`config.mk`:
```
export PLATFORM = ihp-sg13g2
export DESIGN_NAME = capp_controller_flat
export DESIGN_NICKNAME = d
export VERILOG_FILES = /design/src/rtl/capp_pkg.sv /design/src/rtl/capp_if.sv /design/src/rtl/capp_first_responder.sv /design/src/rtl/capp_controller.sv /design/src/flat_wrapper.sv
export SDC_FILE = /design/constraint.sdc
export NUM_CORES = 1
export LEC_CHECK = 0
export ABC_AREA = 1
export ABC_CLOCK_PERIOD_IN_PS = 4480
export BUFFER_PORTS_ARGS = -buffer_cell sg13g2_buf_2
export CORE_MARGIN = 22
export CORE_UTILIZATION = 43
export DETAILED_ROUTE_END_ITERATION = 8
export GPL_TIMING_DRIVEN = 0
export PLACE_DENSITY = 0.68
export SLEW_MARGIN = 20
export SYNTH_ARGS = -nofsm -noshare
export SYNTH_HDL_FRONTEND = slang
export SYNTH_HIERARCHICAL = 1
export SYNTH_SLANG_ARGS = --single-unit
```
`constraint.sdc`:
```
create_clock -name clk -period 4.48 [get_ports clk]
set_clock_uncertainty 0.1 [all_clocks]
set_input_delay 0.896 -clock clk [delete_from_list [all_inputs] [get_ports clk]]
set_output_delay 0.896 -clock clk [all_outputs]
set_load 0.02 [all_outputs]
```
`src/rtl/capp_pkg.sv`:
```
// Shared types and line-encoding helpers for the CAPP host-side controller.
package capp_pkg;

    localparam int unsigned DEF_WORDS         = 100;
    localparam int unsigned DEF_WIDTH         = 32;
    localparam int unsigned DEF_IDXW          = 7;
    localparam int unsigned DEF_SETTLE_CYCLES = 2;

    typedef enum logic [1:0] {
        OpSearch    = 2'd0,
        OpReadNext  = 2'd1,
        OpWrite     = 2'd2,
        OpSelectAll = 2'd3
    } capp_op_e;

    typedef enum logic [2:0] {
        StIdle,
        StSettle,
        StCapture,
        StWpulse,
        StResp
    } capp_state_e;

    // {flag stored 1, flag stored 0} for one bit column
    function automatic logic [1:0] mismatch_pair(input logic key, input logic mask);
        return {mask & ~key, mask & key};
    endfunction

    // {set, clear} for one bit column
    function automatic logic [1:0] write_pair(input logic key, input logic mask);
        return {mask & key, mask & ~key};
    endfunction

endpackage

```
`src/rtl/capp_if.sv`:
```
// Host command/response channel of the CAPP controller.
interface capp_if #(
    parameter int unsigned WIDTH = capp_pkg::DEF_WIDTH,
    parameter int unsigned IDXW  = capp_pkg::DEF_IDXW
) ();
    import capp_pkg::*;

    logic             cmd_valid;
    logic             cmd_ready;
    capp_op_e         cmd_op;
    logic [WIDTH-1:0] cmd_key;
    logic [WIDTH-1:0] cmd_mask;
    logic             rsp_valid;
    logic             rsp_ready;
    logic             rsp_hit;
    logic [IDXW:0]    rsp_count;
    logic [IDXW-1:0]  rsp_index;
    logic [WIDTH-1:0] rsp_data;

    modport master (
        output cmd_valid, cmd_op, cmd_key, cmd_mask, rsp_ready,
        input  cmd_ready, rsp_valid, rsp_hit, rsp_count, rsp_index, rsp_data
    );

    modport slave (
        input  cmd_valid, cmd_op, cmd_key, cmd_mask, rsp_ready,
        output cmd_ready, rsp_valid, rsp_hit, rsp_count, rsp_index, rsp_data
    );

endinterface

```
`src/rtl/capp_first_responder.sv`:
```
// Lowest-index-first resolution of the responder register (purely combinational).
module capp_first_responder #(
    parameter int unsigned WORDS = capp_pkg::DEF_WORDS,
    parameter int unsigned IDXW  = capp_pkg::DEF_IDXW
) (
    input  logic [WORDS-1:0] vec,
    output logic [WORDS-1:0] onehot,
    output logic [IDXW-1:0]  index,
    output logic             any
);

    // Two's-complement trick isolates the lowest set bit
    assign onehot = vec & (~vec + WORDS'(1));
    assign any    = |vec;

    always_comb begin
        index = '0;
        for (int i = int'(WORDS) - 1; i >= 0; i--) begin
            if (vec[i]) begin
                index = IDXW'(i);
            end
        end
    end

endmodule

```
`src/rtl/capp_controller.sv`:
```
// Host-side sequencer for the CAPP cell array: drives array lines, samples results,
// keeps the responder register and returns results over a valid/ready port.
module capp_controller
    import capp_pkg::*;
#(
    parameter int unsigned WORDS         = DEF_WORDS,
    parameter int unsigned WIDTH         = DEF_WIDTH,
    parameter int unsigned IDXW          = DEF_IDXW,
    parameter int unsigned SETTLE_CYCLES = DEF_SETTLE_CYCLES
) (
    input  logic               clk,
    input  logic               rst,
    capp_if.slave              bus,
    output logic [2*WIDTH-1:0] mismatch_lines,
    output logic [2*WIDTH-1:0] write_lines,
    output logic [WORDS-1:0]   select_lines,
    input  logic [WORDS-1:0]   match_lines,
    input  logic [WIDTH-1:0]   read_lines
);

    localparam int unsigned CntW = $clog2(SETTLE_CYCLES + 1);

    capp_state_e      state_q, state_d;
    capp_op_e         op_q, op_d;
    logic [WIDTH-1:0] key_q, key_d;
    logic [WIDTH-1:0] mask_q, mask_d;
    logic [WORDS-1:0] resp_q, resp_d;
    logic [CntW-1:0]  cnt_q, cnt_d;
    logic             rd_hit_q, rd_hit_d;
    logic [IDXW-1:0]  rd_index_q, rd_index_d;
    logic [WIDTH-1:0] rd_data_q, rd_data_d;

    logic [WORDS-1:0] fr_onehot;
    logic [IDXW-1:0]  fr_index;
    logic             fr_any;
    logic [IDXW:0]    pop;

    capp_first_responder #(
        .WORDS (WORDS),
        .IDXW  (IDXW)
    ) u_first (
        .vec    (resp_q),
        .onehot (fr_onehot),
        .index  (fr_index),
        .any    (fr_any)
    );

    always_comb begin
        pop = '0;
        for (int i = 0; i < int'(WORDS); i++) begin
            pop = pop + {{IDXW{1'b0}}, resp_q[i]};
        end
    end

    always_ff @(posedge clk or posedge rst) begin
        if (rst) begin
            state_q    <= StIdle;
            op_q       <= OpSearch;
            key_q      <= '0;
            mask_q     <= '0;
            resp_q     <= '0;
            cnt_q      <= '0;
            rd_hit_q   <= 1'b0;
            rd_index_q <= '0;
            rd_data_q  <= '0;
        end else begin
            state_q    <= state_d;
            op_q       <= op_d;
            key_q      <= key_d;
            mask_q     <= mask_d;
            resp_q     <= resp_d;
            cnt_q      <= cnt_d;
            rd_hit_q   <= rd_hit_d;
            rd_index_q <= rd_index_d;
            rd_data_q  <= rd_data_d;
        end
    end

    always_comb begin
        state_d    = state_q;
        op_d       = op_q;
        key_d      = key_q;
        mask_d     = mask_q;
        resp_d     = resp_q;
        cnt_d      = cnt_q;
        rd_hit_d   = rd_hit_q;
        rd_index_d = rd_index_q;
        rd_data_d  = rd_data_q;

        unique case (state_q)
            StIdle: begin
                if (bus.cmd_valid) begin
                    op_d       = bus.cmd_op;
                    key_d      = bus.cmd_key;
                    mask_d     = bus.cmd_mask;
                    cnt_d      = '0;
                    rd_hit_d   = 1'b0;
                    rd_index_d = '0;
                    rd_data_d  = '0;
                    unique case (bus.cmd_op)
                        OpSearch:    state_d = StSettle;
                        OpReadNext:  state_d = fr_any ? StSettle : StResp;
                        OpWrite:     state_d = StWpulse;
                        OpSelectAll: begin
                            resp_d  = '1;
                            state_d = StResp;
                        end
                        default:     state_d = StIdle;
                    endcase
                end
            end
            StSettle: begin
                if (cnt_q == CntW'(SETTLE_CYCLES - 1)) begin
                    state_d = StCapture;
                end else begin
                    cnt_d = cnt_q + CntW'(1);
                end
            end
            StCapture: begin
                if (op_q == OpSearch) begin
                    resp_d = ~match_lines;
                end else begin
                    rd_hit_d   = 1'b1;
                    rd_index_d = fr_index;
                    rd_data_d  = read_lines;
                    resp_d     = resp_q & ~fr_onehot;
                end
                state_d = StResp;
            end
            StWpulse: state_d = StResp;
            StResp: begin
                if (bus.rsp_ready) begin
                    state_d = StIdle;
                end
            end
            default: state_d = StIdle;
        endcase
    end

    // Array lines are pure functions of state so a reset drops them immediately
    always_comb begin
        mismatch_lines = '0;
        write_lines    = '0;
        select_lines   = '0;
        if (state_q == StSettle || state_q == StCapture) begin
            if (op_q == OpSearch) begin
                for (int j = 0; j < int'(WIDTH); j++) begin
                    mismatch_lines[2*j +: 2] = mismatch_pair(key_q[j], mask_q[j]);
                end
            end else begin
                select_lines = fr_onehot;
            end
        end else if (state_q == StWpulse) begin
            select_lines = resp_q;
            for (int j = 0; j < int'(WIDTH); j++) begin
                write_lines[2*j +: 2] = write_pair(key_q[j], mask_q[j]);
            end
        end
    end

    assign bus.cmd_ready = (state_q == StIdle);
    assign bus.rsp_valid = (state_q == StResp);
    assign bus.rsp_hit   = bus.rsp_valid & ((op_q == OpReadNext) ? rd_hit_q : fr_any);
    assign bus.rsp_count = bus.rsp_valid ? pop : '0;
    assign bus.rsp_index = bus.rsp_valid ? rd_index_q : '0;
    assign bus.rsp_data  = bus.rsp_valid ? rd_data_q : '0;

endmodule

```
`src/flat_wrapper.sv`:
```
// flat-port wrapper written by rule: the top's interface ports become plain ports
module capp_controller_flat import capp_pkg::*;
#(
    parameter int unsigned WORDS         = DEF_WORDS,
    parameter int unsigned WIDTH         = DEF_WIDTH,
    parameter int unsigned IDXW          = DEF_IDXW,
    parameter int unsigned SETTLE_CYCLES = DEF_SETTLE_CYCLES
)
  (clk, rst, mismatch_lines, write_lines, select_lines, match_lines, read_lines, bus_cmd_valid, bus_cmd_op, bus_cmd_key, bus_cmd_mask, bus_rsp_ready, bus_cmd_ready, bus_rsp_valid, bus_rsp_hit, bus_rsp_count, bus_rsp_index, bus_rsp_data);
  capp_if #(.WIDTH(WIDTH), .IDXW(IDXW)) bus_i ();
  input  logic clk;
  input  logic rst;
  output logic [2*WIDTH-1:0] mismatch_lines;
  output logic [2*WIDTH-1:0] write_lines;
  output logic [WORDS-1:0] select_lines;
  input  logic [WORDS-1:0] match_lines;
  input  logic [WIDTH-1:0] read_lines;
  input wire logic [$bits(bus_i.cmd_valid)-1:0] bus_cmd_valid;
  input wire logic [$bits(bus_i.cmd_op)-1:0] bus_cmd_op;
  input wire logic [$bits(bus_i.cmd_key)-1:0] bus_cmd_key;
  input wire logic [$bits(bus_i.cmd_mask)-1:0] bus_cmd_mask;
  input wire logic [$bits(bus_i.rsp_ready)-1:0] bus_rsp_ready;
  output wire logic [$bits(bus_i.cmd_ready)-1:0] bus_cmd_ready;
  output wire logic [$bits(bus_i.rsp_valid)-1:0] bus_rsp_valid;
  output wire logic [$bits(bus_i.rsp_hit)-1:0] bus_rsp_hit;
  output wire logic [$bits(bus_i.rsp_count)-1:0] bus_rsp_count;
  output wire logic [$bits(bus_i.rsp_index)-1:0] bus_rsp_index;
  output wire logic [$bits(bus_i.rsp_data)-1:0] bus_rsp_data;
  assign bus_i.cmd_valid = bus_cmd_valid;
  assign bus_i.cmd_op = bus_cmd_op;
  assign bus_i.cmd_key = bus_cmd_key;
  assign bus_i.cmd_mask = bus_cmd_mask;
  assign bus_i.rsp_ready = bus_rsp_ready;
  assign bus_cmd_ready = bus_i.cmd_ready;
  assign bus_rsp_valid = bus_i.rsp_valid;
  assign bus_rsp_hit = bus_i.rsp_hit;
  assign bus_rsp_count = bus_i.rsp_count;
  assign bus_rsp_index = bus_i.rsp_index;
  assign bus_rsp_data = bus_i.rsp_data;
  capp_controller #(.WORDS(WORDS), .WIDTH(WIDTH), .IDXW(IDXW), .SETTLE_CYCLES(SETTLE_CYCLES)) u_core (.clk(clk), .rst(rst), .bus(bus_i), .mismatch_lines(mismatch_lines), .write_lines(write_lines), .select_lines(select_lines), .match_lines(match_lines), .read_lines(read_lines));
endmodule
```
==> results of run 1 <==
## registers in the layout, indices dropped and copies added (netlist names)
signal / flops
u_core/cnt_q: 2
u_core/key_q: 32
u_core/mask_q: 32
u_core/op_q: 2
u_core/rd_data_q: 32
u_core/rd_hit_q: 1
u_core/rd_index_q: 7
u_core/resp_q: 100
u_core/state_q: 3
## worst min path at each step
stage / cells after the start / slack [ns] / endpoint
floorplan: 2 / 0.15 / u_core/cnt_q[1]$_DFFE_PP0P_
global route: 2 / 0.18 / u_core/cnt_q[1]$_DFFE_PP0P_
detailed placement: 2 / 0.16 / u_core/cnt_q[1]$_DFFE_PP0P_
finish: 2 / 0.17 / u_core/cnt_q[1]$_DFFE_PP0P_
CTS: 2 / 0.17 / u_core/cnt_q[1]$_DFFE_PP0P_
global placement: 2 / 0.16 / u_core/cnt_q[1]$_DFFE_PP0P_
## per-stage QoR
step                      cells  TNS, ns  hold slack (ns)
after global routing       3536   -13.03           0.1804
after detailed placement   3306   -3.455           0.1602
after CTS                  3488   -2.887           0.1677
final                      3536   -4.309           0.1688
after global placement     3164   -2.855           0.1552
after floorplan            2686        0           0.1467
## layout by cell type, fill, tap and decap left out, types with 131 or more instances in the layout
cell type and count:
nand2_2 162, o21ai_1 171, a21oi_1 131, buf_1 433, nand2_1 234, inv_1 402, buf_2 492, dfrbpq_1 191
nor2_1 222, nand3_1 227, nor3_1 169
## cell families (layout without fill, tap and decap cells)
logic type / count (synthesis) / in the layout / synth area share (%)
AO/OA/AOI/OAI: 442 / 442 / 13.38
XOR/XNOR: 122 / 122 / 5.438
buffers and inverters: 580 / 1429 / 11.18
flip-flops: 211 / 211 / 31.74
multiplexers: 100 / 100 / 5.571
other: 1 / 2 / 0.02229
AND/OR/NAND/NOR: 1230 / 1230 / 32.67
## worst min-delay path: stages, from the launching register on
cell	delay, ns
dfrbpq_1	0.18
inv_1	0.03
a21oi_1	0.03
## area by class of cell
cell class	instances	area (µm²)	area share (%)
Inverter	452	2631	6.359
Sequential cell	211	10370	25.07
Timing Repair Buffer	822	6993	16.90
Buffer	121	956.2	2.311
Clock buffer	34	1433	3.464
Antenna cell	1	5.443	0.01316
Tie cell	1	7.258	0.01754
Multi-Input combinational cell	1894	18980	45.86
## metal layers
metal / share of wire (%) / GRT usage (%) / vias to the layer above
Metal3: 44 / 22.45 / 1401
Metal2: 46 / 33.48 / 10431
Metal5: 0.61 / 0.08699 / -
Metal1: - / - / 10650
Metal4: 9.2 / 1.632 / 71
## timing repair
| item | CTS | global route |
|---|---|---|
| endpoints found under the hold margin | 0 | 0 |
| pin swaps | 73 | 62 |
| setup buffers | 151 | 58 |
| hold buffers | 0 | 0 |
| endpoints found under the setup margin | 36 | 44 |
| resized for setup | 76 | 40 |
==> flow_summary.json, run 1 <==
{
  "status": "finished, violations left",
  "violations": "negative setup slack",
  "syn_nets": 2888,
  "worstReg2RegEnd": "u_core/resp_q[99]$_DFFE_PP0P_",
  "rrSetupSlack_ns": -0.32,
  "row_count": 72,
  "path_clk_slew_ns": 0.03,
  "rsz0062_at_grt": "true",
  "drv_slew": 0,
  "ant_nets": 0,
  "fillers": 4432,
  "nWellTaps": 0,
  "h-tree-depth": 2,
  "cts.sinks": 211,
  "fin_crit_sh_pct": 110.4,
  "drc": 0,
  "setup_viol": 24,
  "nets": 3737,
  "synth-seq-cells": 211,
  "avgSynthCellArea_um2": 12.13,
  "path_max_fanout": 6,
  "yosys-top-cells-area": "dfrbpq_1 (32%), inv_1 (6.9%), nand3_1 (6.3%)",
  "maxCapViolations": 0,
  "worst_slew_pin_slew_ns": 0.4949,
  "clock_latency_ns": 0.33,
  "grt_remaining_overflow": 0,
  "worstPathRequired_ns": 3.48,
  "arrival_ns": 3.95,
  "hold_class": "register to register",
  "grtUsageTotal_pct": 14.10,
  "synth_top_flop_cell": "dfrbpq_1",
  "yosysUniqueCellTypes": 33,
  "yosys.area.top_type": "dfrbpq_1",
  "routed_wl_mm": 115.1,
  "wl_metal3_mm": 50.38,
  "num_vias": 22553,
  "netlist_top_cells_count": "inv_1 (413), nand2_1 (264), nor2_1 (234), nand3_1 (227), dfrbpq_1 (211)",
  "synth_top_cell_area_share_pct": 31.74,
  "wl_metal4_mm": 10.64,
  "numCtsBuffers": 32,
  "postLayoutCellArea_um2": 41380,
  "hp-start": "u_core/cnt_q[1]$_DFFE_PP0P_",
  "startpoint": "u_core/resp_q[0]$_DFFE_PP0P_",
  "crit_buf_inv": 36,
  "dp_hpwl_mm": 94.78,
  "io_pins": 480,
  "slowest_delay_ns": 0.20,
  "drt-metal2-wl_mm": 53.36,
  "layout-drive-gt1-share_pct": 24.19,
  "grt_max_degree": 9,
  "finalWorstSetupSlack_ns": -0.4680,
  "gp_routability_congestion": 0.6996,
  "crit_family": "buffers and inverters",
  "relSlewSlack_pct": 80.26,
  "crit_end": "select_lines[21]",
  "cp-end-kind": "output pin",
  "initial_core_util_pct": 43.51,
  "drt_iter0_markers": 1787,
  "port-buffer-count": 478,
  "path_class": "register to output pin",
  "drv_fanout": 0,
  "area_delta_synth_final_pct": 27.03,
  "tritoncts": "done",
  "yosysSeqAreaShare_pct": 31.74,
  "synth_area_um2": 32570,
  "fin_crit_ns": 4.948,
  "design.core.area_um2": 74850,
  "grt_pass1_wl_mm": 163.5,
  "fp.dieW_um": 319.2,
  "dr.pass1.iters": 6,
  "grt_pass1_vias": 21177,
  "max_freq_ghz": 0.2021,
  "synth_warnings": 5,
  "postLayoutCoreUtil_pct": 55.27,
  "synth_most_common_cell": "inv_1",
  "crit_top_cell": "buf_1",
  "slowest_stage": "dfrbpq_2",
  "pre_cts_ws_ns": -0.4109,
  "timing.final.hold_violations": 0,
  "die_y_um": 319.2,
  "post_drt_wl_per_cell_um": 32.55,
  "dpl-instance-area_um2": 37940,
  "worst-path-stages": 46,
  "clk_root_buffer_cell": "buf_8",
  "via_per_inst": 6.378,
  "r2r_cells": 52,
  "grt_antenna_before_repair": 1,
  "clock_path_buffers": 3,
  "r2r_start": "u_core/resp_q[0]$_DFFE_PP0P_",
  "synthCells": 2686,
  "start_kind": "register",
  "die-area_um2": 101900
}
Power of run 1 is not shown: default switching activity piles up to over one toggle a cycle in this logic, so the estimate is an artifact.
==> run 2, diff against run 1 <==
--- a/config.mk
+++ b/config.mk
@@ -10,8 +10,9 @@
 export BUFFER_PORTS_ARGS = -buffer_cell sg13g2_buf_2
 export CORE_MARGIN = 22
 export CORE_UTILIZATION = 43
+export CTS_CLUSTER_SIZE = 5
 export DETAILED_ROUTE_END_ITERATION = 8
-export GPL_TIMING_DRIVEN = 0
+export GPL_TIMING_DRIVEN = 1
 export PLACE_DENSITY = 0.68
 export SLEW_MARGIN = 20
 export SYNTH_ARGS = -nofsm -noshare
==> constraint.sdc (replaced) <==
create_clock -name clk -period 4.48 [get_ports clk]
set_clock_uncertainty 0.1 [all_clocks]
set_input_delay 0.448 -clock clk [delete_from_list [all_inputs] [get_ports clk]]
set_output_delay 0.448 -clock clk [all_outputs]
set_load 0.02 [all_outputs]
==> flow_summary.json, run 2 (synthesized netlist as in run 1, its figures left out) <==
{
  "max_freq_ghz": 0.2265,
  "fin_crit_sh_pct": 98.57,
  "start_kind": "register",
  "path_clk_slew_ns": 0.02,
  "pre_cts_ws_ns": 0.07857,
  "fp.dieW_um": 319.2,
  "largest_register": "u_core/resp_q",
  "dp_hpwl_mm": 89.98,
  "gp_routability_congestion": 0.6779,
  "wl_metal4_mm": 6.882,
  "die-area_um2": 101900,
  "numCtsBuffers": 52,
  "drt_iter0_markers": 1712,
  "worstPathRequired_ns": 3.93,
  "cp-end-kind": "output pin",
  "r2r_cells": 79,
  "port-buffer-count": 478,
  "placedCellCount": 3232,
  "num_vias": 21246,
  "min_delay_path_depth": 2,
  "dpl-instance-area_um2": 37300,
  "nWellTaps": 0,
  "tritoncts": "done",
  "drc": 0,
  "clk_root_buffer_cell": "buf_8",
  "mostFrequentLayoutCells": "buf_2 (482), inv_1 (411), nand2_1 (257), buf_1 (257), nor2_1 (229)",
  "drt-metal2-wl_mm": 51.00,
  "cts.sinks": 211,
  "grt_pass1_wl_mm": 151.6,
  "arrival_ns": 3.87,
  "final.setup.tns_ns": 0,
  "fin_cells": 3368,
  "setup_viol": 0,
  "area_delta_synth_final_pct": 24.77,
  "layout-drive-gt1-share_pct": 24.12,
  "holdPathEnd": "u_core/rd_data_q[20]$_DFFE_PP0P_",
  "largest_reg_flops": 100,
  "hp-start": "u_core/rd_data_q[20]$_DFFE_PP0P_",
  "holdBufCountCts": 0,
  "status": "finished clean",
  "maxUsedRoutingLayer": "Metal5",
  "timing.final.hold_violations": 0,
  "initial_core_util_pct": 43.51,
  "die_y_um": 319.2,
  "ant_nets": 0,
  "drv_slew": 0,
  "slowest_delay_ns": 0.22,
  "dr.pass1.iters": 5,
  "r2r_start": "u_core/resp_q[96]$_DFFE_PP0P_",
  "finalWorstSetupSlack_ns": 0.06415,
  "routed_wl_mm": 105.5,
  "grt_max_degree": 9,
  "io_pins": 480,
  "hold_class": "register to register",
  "rrSetupSlack_ns": 0.56,
  "via_per_inst": 6.308,
  "rsz0062_at_grt": "true",
  "worstReg2RegEnd": "u_core/rd_index_q[0]$_DFFE_PP0P_",
  "path_max_fanout": 4,
  "grt_remaining_overflow": 0,
  "grt_antenna_before_repair": 2,
  "wl_metal3_mm": 47.08,
  "relSlewSlack_pct": 81.03,
  "path_class": "register to output pin",
  "crit_top_cell": "nand2_2",
  "design.core.area_um2": 74850,
  "drv_fanout": 0,
  "nets": 3563,
  "clock_latency_ns": 0.33,
  "grt_pass1_vias": 20241,
  "row_count": 72,
  "post_drt_wl_per_cell_um": 31.32,
  "h-tree-depth": 3,
  "slowest_stage": "xor2_1",
  "maxCapViolations": 0,
  "worst_slew_pin_slew_ns": 0.4756,
  "clock_path_buffers": 3,
  "postLayoutCellArea_um2": 40640,
  "final_common_cell": "buf_2",
  "grtUsageTotal_pct": 12.94,
  "fin_crit_ns": 4.416
}
## run 2: cell count changes in the layout (fill, tap and decap cells not counted), sizes merged
cell	previous run	this run
buf	977	807
antennanp	1	2
inv	452	453
## run 2: layer usage
layer	global-route usage (%)	vias up
Metal5	0.06022	-
Metal4	0.7514	46
Metal3	21.19	1047
Metal2	30.75	9856
Metal1	-	10297
## run 2: timing repair
action	CTS	global route
setup endpoints to repair	13	40
resized for setup	6	54
setup buffers	4	71
pin swaps	4	64
## run 2: how the worst max path moves through the flow
stage / startpoint / slack [ns] / endpoint
after global placement: u_core/resp_q[0]$_DFFE_PP0P_ / 0.30 / select_lines[99]
after detailed placement: u_core/resp_q[0]$_DFFE_PP0P_ / 0.08 / select_lines[99]
after CTS: u_core/resp_q[13]$_DFFE_PP0P_ / 0.00007 / bus_rsp_count[6]
after floorplan: rst / 0.15 / u_core/cnt_q[0]$_DFFE_PP0P_
after global routing: u_core/resp_q[13]$_DFFE_PP0P_ / -0.33 / bus_rsp_count[5]
final: u_core/resp_q[1]$_DFFE_PP0P_ / 0.06 / bus_rsp_count[6]
## run 2: layout make-up
cell class / count / area, µm²
Sequential cell: 211 / 10370
Inverter: 452 / 2616
Clock inverter: 1 / 5.443
Clock buffer: 58 / 2413
Multi-Input combinational cell: 1894 / 18800
Tie cell: 1 / 7.258
Antenna cell: 2 / 10.89
Timing Repair Buffer: 749 / 6410
Fill cell: 4441 / 34220
## run 2: stage by stage
step                utilization [%]  hold WS, ns
finish                        54.29       0.1832
global route                  54.29       0.1541
CTS                           53.17       0.1671
detailed placement            49.83       0.1605
global placement              49.83       0.1558
floorplan                         -       0.1467
## run 2: critical path, delay by kind of cell (launching register included)
kind / cells / cell delay [ns]
AO/OA/AOI/OAI: 4 / 0.39
XOR/XNOR: 11 / 1.84
buffers and inverters: 3 / 0.18
flip-flops: 1 / 0.21
AND/OR/NAND/NOR: 13 / 0.91
Power of run 2 is left out for the same reason.
==> run 3, diff against run 2 <==
==> constraint.sdc (replaced) <==
create_clock -name clk -period 4.48 [get_ports clk]
set_clock_uncertainty 0.1 [all_clocks]
set_input_delay 0.224 -clock clk [delete_from_list [all_inputs] [get_ports clk]]
set_output_delay 0.224 -clock clk [all_outputs]
set_load 0.02 [all_outputs]
==> flow_summary.json, run 3 (synthesized netlist as in run 1, its figures left out) <==
{
  "dr.pass1.iters": 5,
  "drv_slew": 0,
  "design.core.area_um2": 74850,
  "min_delay_path_depth": 3,
  "via_per_inst": 6.233,
  "path_class": "register to output pin",
  "r2r_cells": 79,
  "maxCapViolations": 0,
  "start_kind": "register",
  "clock_latency_ns": 0.33,
  "initial_core_util_pct": 43.51,
  "worst_slew_pin_slew_ns": 0.4834,
  "cts.sinks": 211,
  "relSlewSlack_pct": 80.72,
  "fin_crit_ns": 4.260,
  "routed_wl_mm": 107.8,
  "hold_class": "primary input to register",
  "numCtsBuffers": 52,
  "grt_pass1_vias": 20541,
  "clock_path_buffers": 3,
  "grt_antenna_before_repair": 2,
  "setup_viol": 0,
  "fin_cells": 3458,
  "port-buffer-count": 478,
  "slowest_delay_ns": 0.22,
  "holdPathEnd": "u_core/key_q[31]$_DFFE_PP0P_",
  "worstPathRequired_ns": 4.16,
  "die_y_um": 319.2,
  "layout-drive-gt1-share_pct": 22.97,
  "path_clk_slew_ns": 0.02,
  "h-tree-depth": 3,
  "die-area_um2": 101900,
  "fin_crit_sh_pct": 95.10,
  "largest_reg_flops": 100,
  "placedCellCount": 3230,
  "largest_register": "u_core/resp_q",
  "drv_fanout": 0,
  "max_freq_ghz": 0.2347,
  "post_drt_wl_per_cell_um": 31.19,
  "rsz0062_at_grt": "true",
  "dp_hpwl_mm": 88.95,
  "slowest_stage": "dfrbpq_2",
  "rrSetupSlack_ns": 0.60,
  "crit_top_cell": "xnor2_1",
  "tritoncts": "done",
  "status": "finished clean",
  "drc": 0,
  "path_max_fanout": 5,
  "grt_remaining_overflow": 0,
  "num_vias": 21552,
  "grtUsageTotal_pct": 13.21,
  "area_delta_synth_final_pct": 29.02,
  "row_count": 72,
  "timing.final.hold_violations": 0,
  "drt_iter0_markers": 1697,
  "cp-end-kind": "output pin",
  "gp_routability_congestion": 0.6779,
  "io_pins": 480,
  "mostFrequentLayoutCells": "buf_2 (485), inv_1 (413), buf_1 (251)",
  "final_common_cell": "buf_2",
  "worstReg2RegEnd": "u_core/rd_index_q[0]$_DFFE_PP0P_",
  "grt_pass1_wl_mm": 154.3,
  "r2r_start": "u_core/resp_q[96]$_DFFE_PP0P_",
  "grt_max_degree": 9,
  "postLayoutCoreUtil_pct": 56.14,
  "hp-start": "bus_cmd_key[31]",
  "fp.dieW_um": 319.2,
  "ant_nets": 0,
  "clk_root_buffer_cell": "buf_8",
  "arrival_ns": 3.94,
  "nWellTaps": 0,
  "nets": 3653
}
==> run 3: changes by cell type in the layout (fill, tap and decap cells not counted), sizes merged <==
cell	before	now
dlygate4sd3	0	98
buf	807	799
==> run 3: worst max-delay path by stage <==
stage                                        startpoint                           to  slack, ns
final                     u_core/resp_q[13]$_DFFE_PP0P_             bus_rsp_count[6]       0.22
after global routing      u_core/resp_q[29]$_DFFE_PP0P_             bus_rsp_count[6]      -0.16
after CTS                 u_core/resp_q[13]$_DFFE_PP0P_             bus_rsp_count[6]       0.05
after detailed placement  u_core/resp_q[13]$_DFFE_PP0P_             bus_rsp_count[6]       0.37
after global placement    u_core/resp_q[13]$_DFFE_PP0P_             bus_rsp_count[6]       0.50
after floorplan                                     rst  u_core/cnt_q[0]$_DFFE_PP0P_       0.37
==> run 3: repair_timing <==
| item | in CTS | in global routing |
|---|---|---|
| endpoints found under the hold margin | 97 | 1 |
| endpoints found under the setup margin | 1 | 23 |
| gates resized for setup | 0 | 43 |
| pin swaps | 1 | 76 |
| hold buffers | 97 | 1 |
| setup buffers | 1 | 68 |
==> run 3: through the flow <==
stage / setup TNS, ns / hold WS (ns) / worst slack, ns / cell area (µm²)
5_1_grt: -0.4065 / 0.003372 / -0.1596 / 42020
4_1_cts: 0 / 0.0005776 / 0.05229 / 41290
3_5_place_dp: 0 / 0.1640 / 0.3651 / 37280
6_report: 0 / 0.03022 / 0.2197 / 42020
2_1_floorplan: 0 / 0.1467 / 0.3740 / 32570
3_3_place_gp: 0 / 0.1564 / 0.5000 / 37280
==> run 3: critical path, delay by kind of cell (launching register included) <==
kind | cells | cell delay, ns
XOR/XNOR | 11 | 1.76
flip-flops | 1 | 0.22
buffers and inverters | 5 | 0.38
AO/OA/AOI/OAI | 4 | 0.39
AND/OR/NAND/NOR | 12 | 0.84
==> run 3: metal layers <==
| layer | vias to the layer above | track usage (%) | wire length (µm) | share of wire (%) |
|---|---|---|---|---|
| Metal5 | - | 0.1706 | 666 | 0.62 |
| Metal2 | 9905 | 31.70 | 52230 | 48 |
| Metal4 | 51 | 1.582 | 8471 | 7.9 |
| Metal3 | 1128 | 20.64 | 46480 | 43 |
| Metal1 | 10468 | - | - | - |
==> run 3: cell type report <==
type	instances	area, µm²
multi-input cells	1894	18690
repair buffers	839	7913
inverters	452	2613
flip-flops and latches	211	10370
diodes	2	10.89
fillers	4320	32830
tie cells	1	7.258
clock inverters	1	5.443
clock buffers	58	2413
Power of run 3 is left out for the same reason.
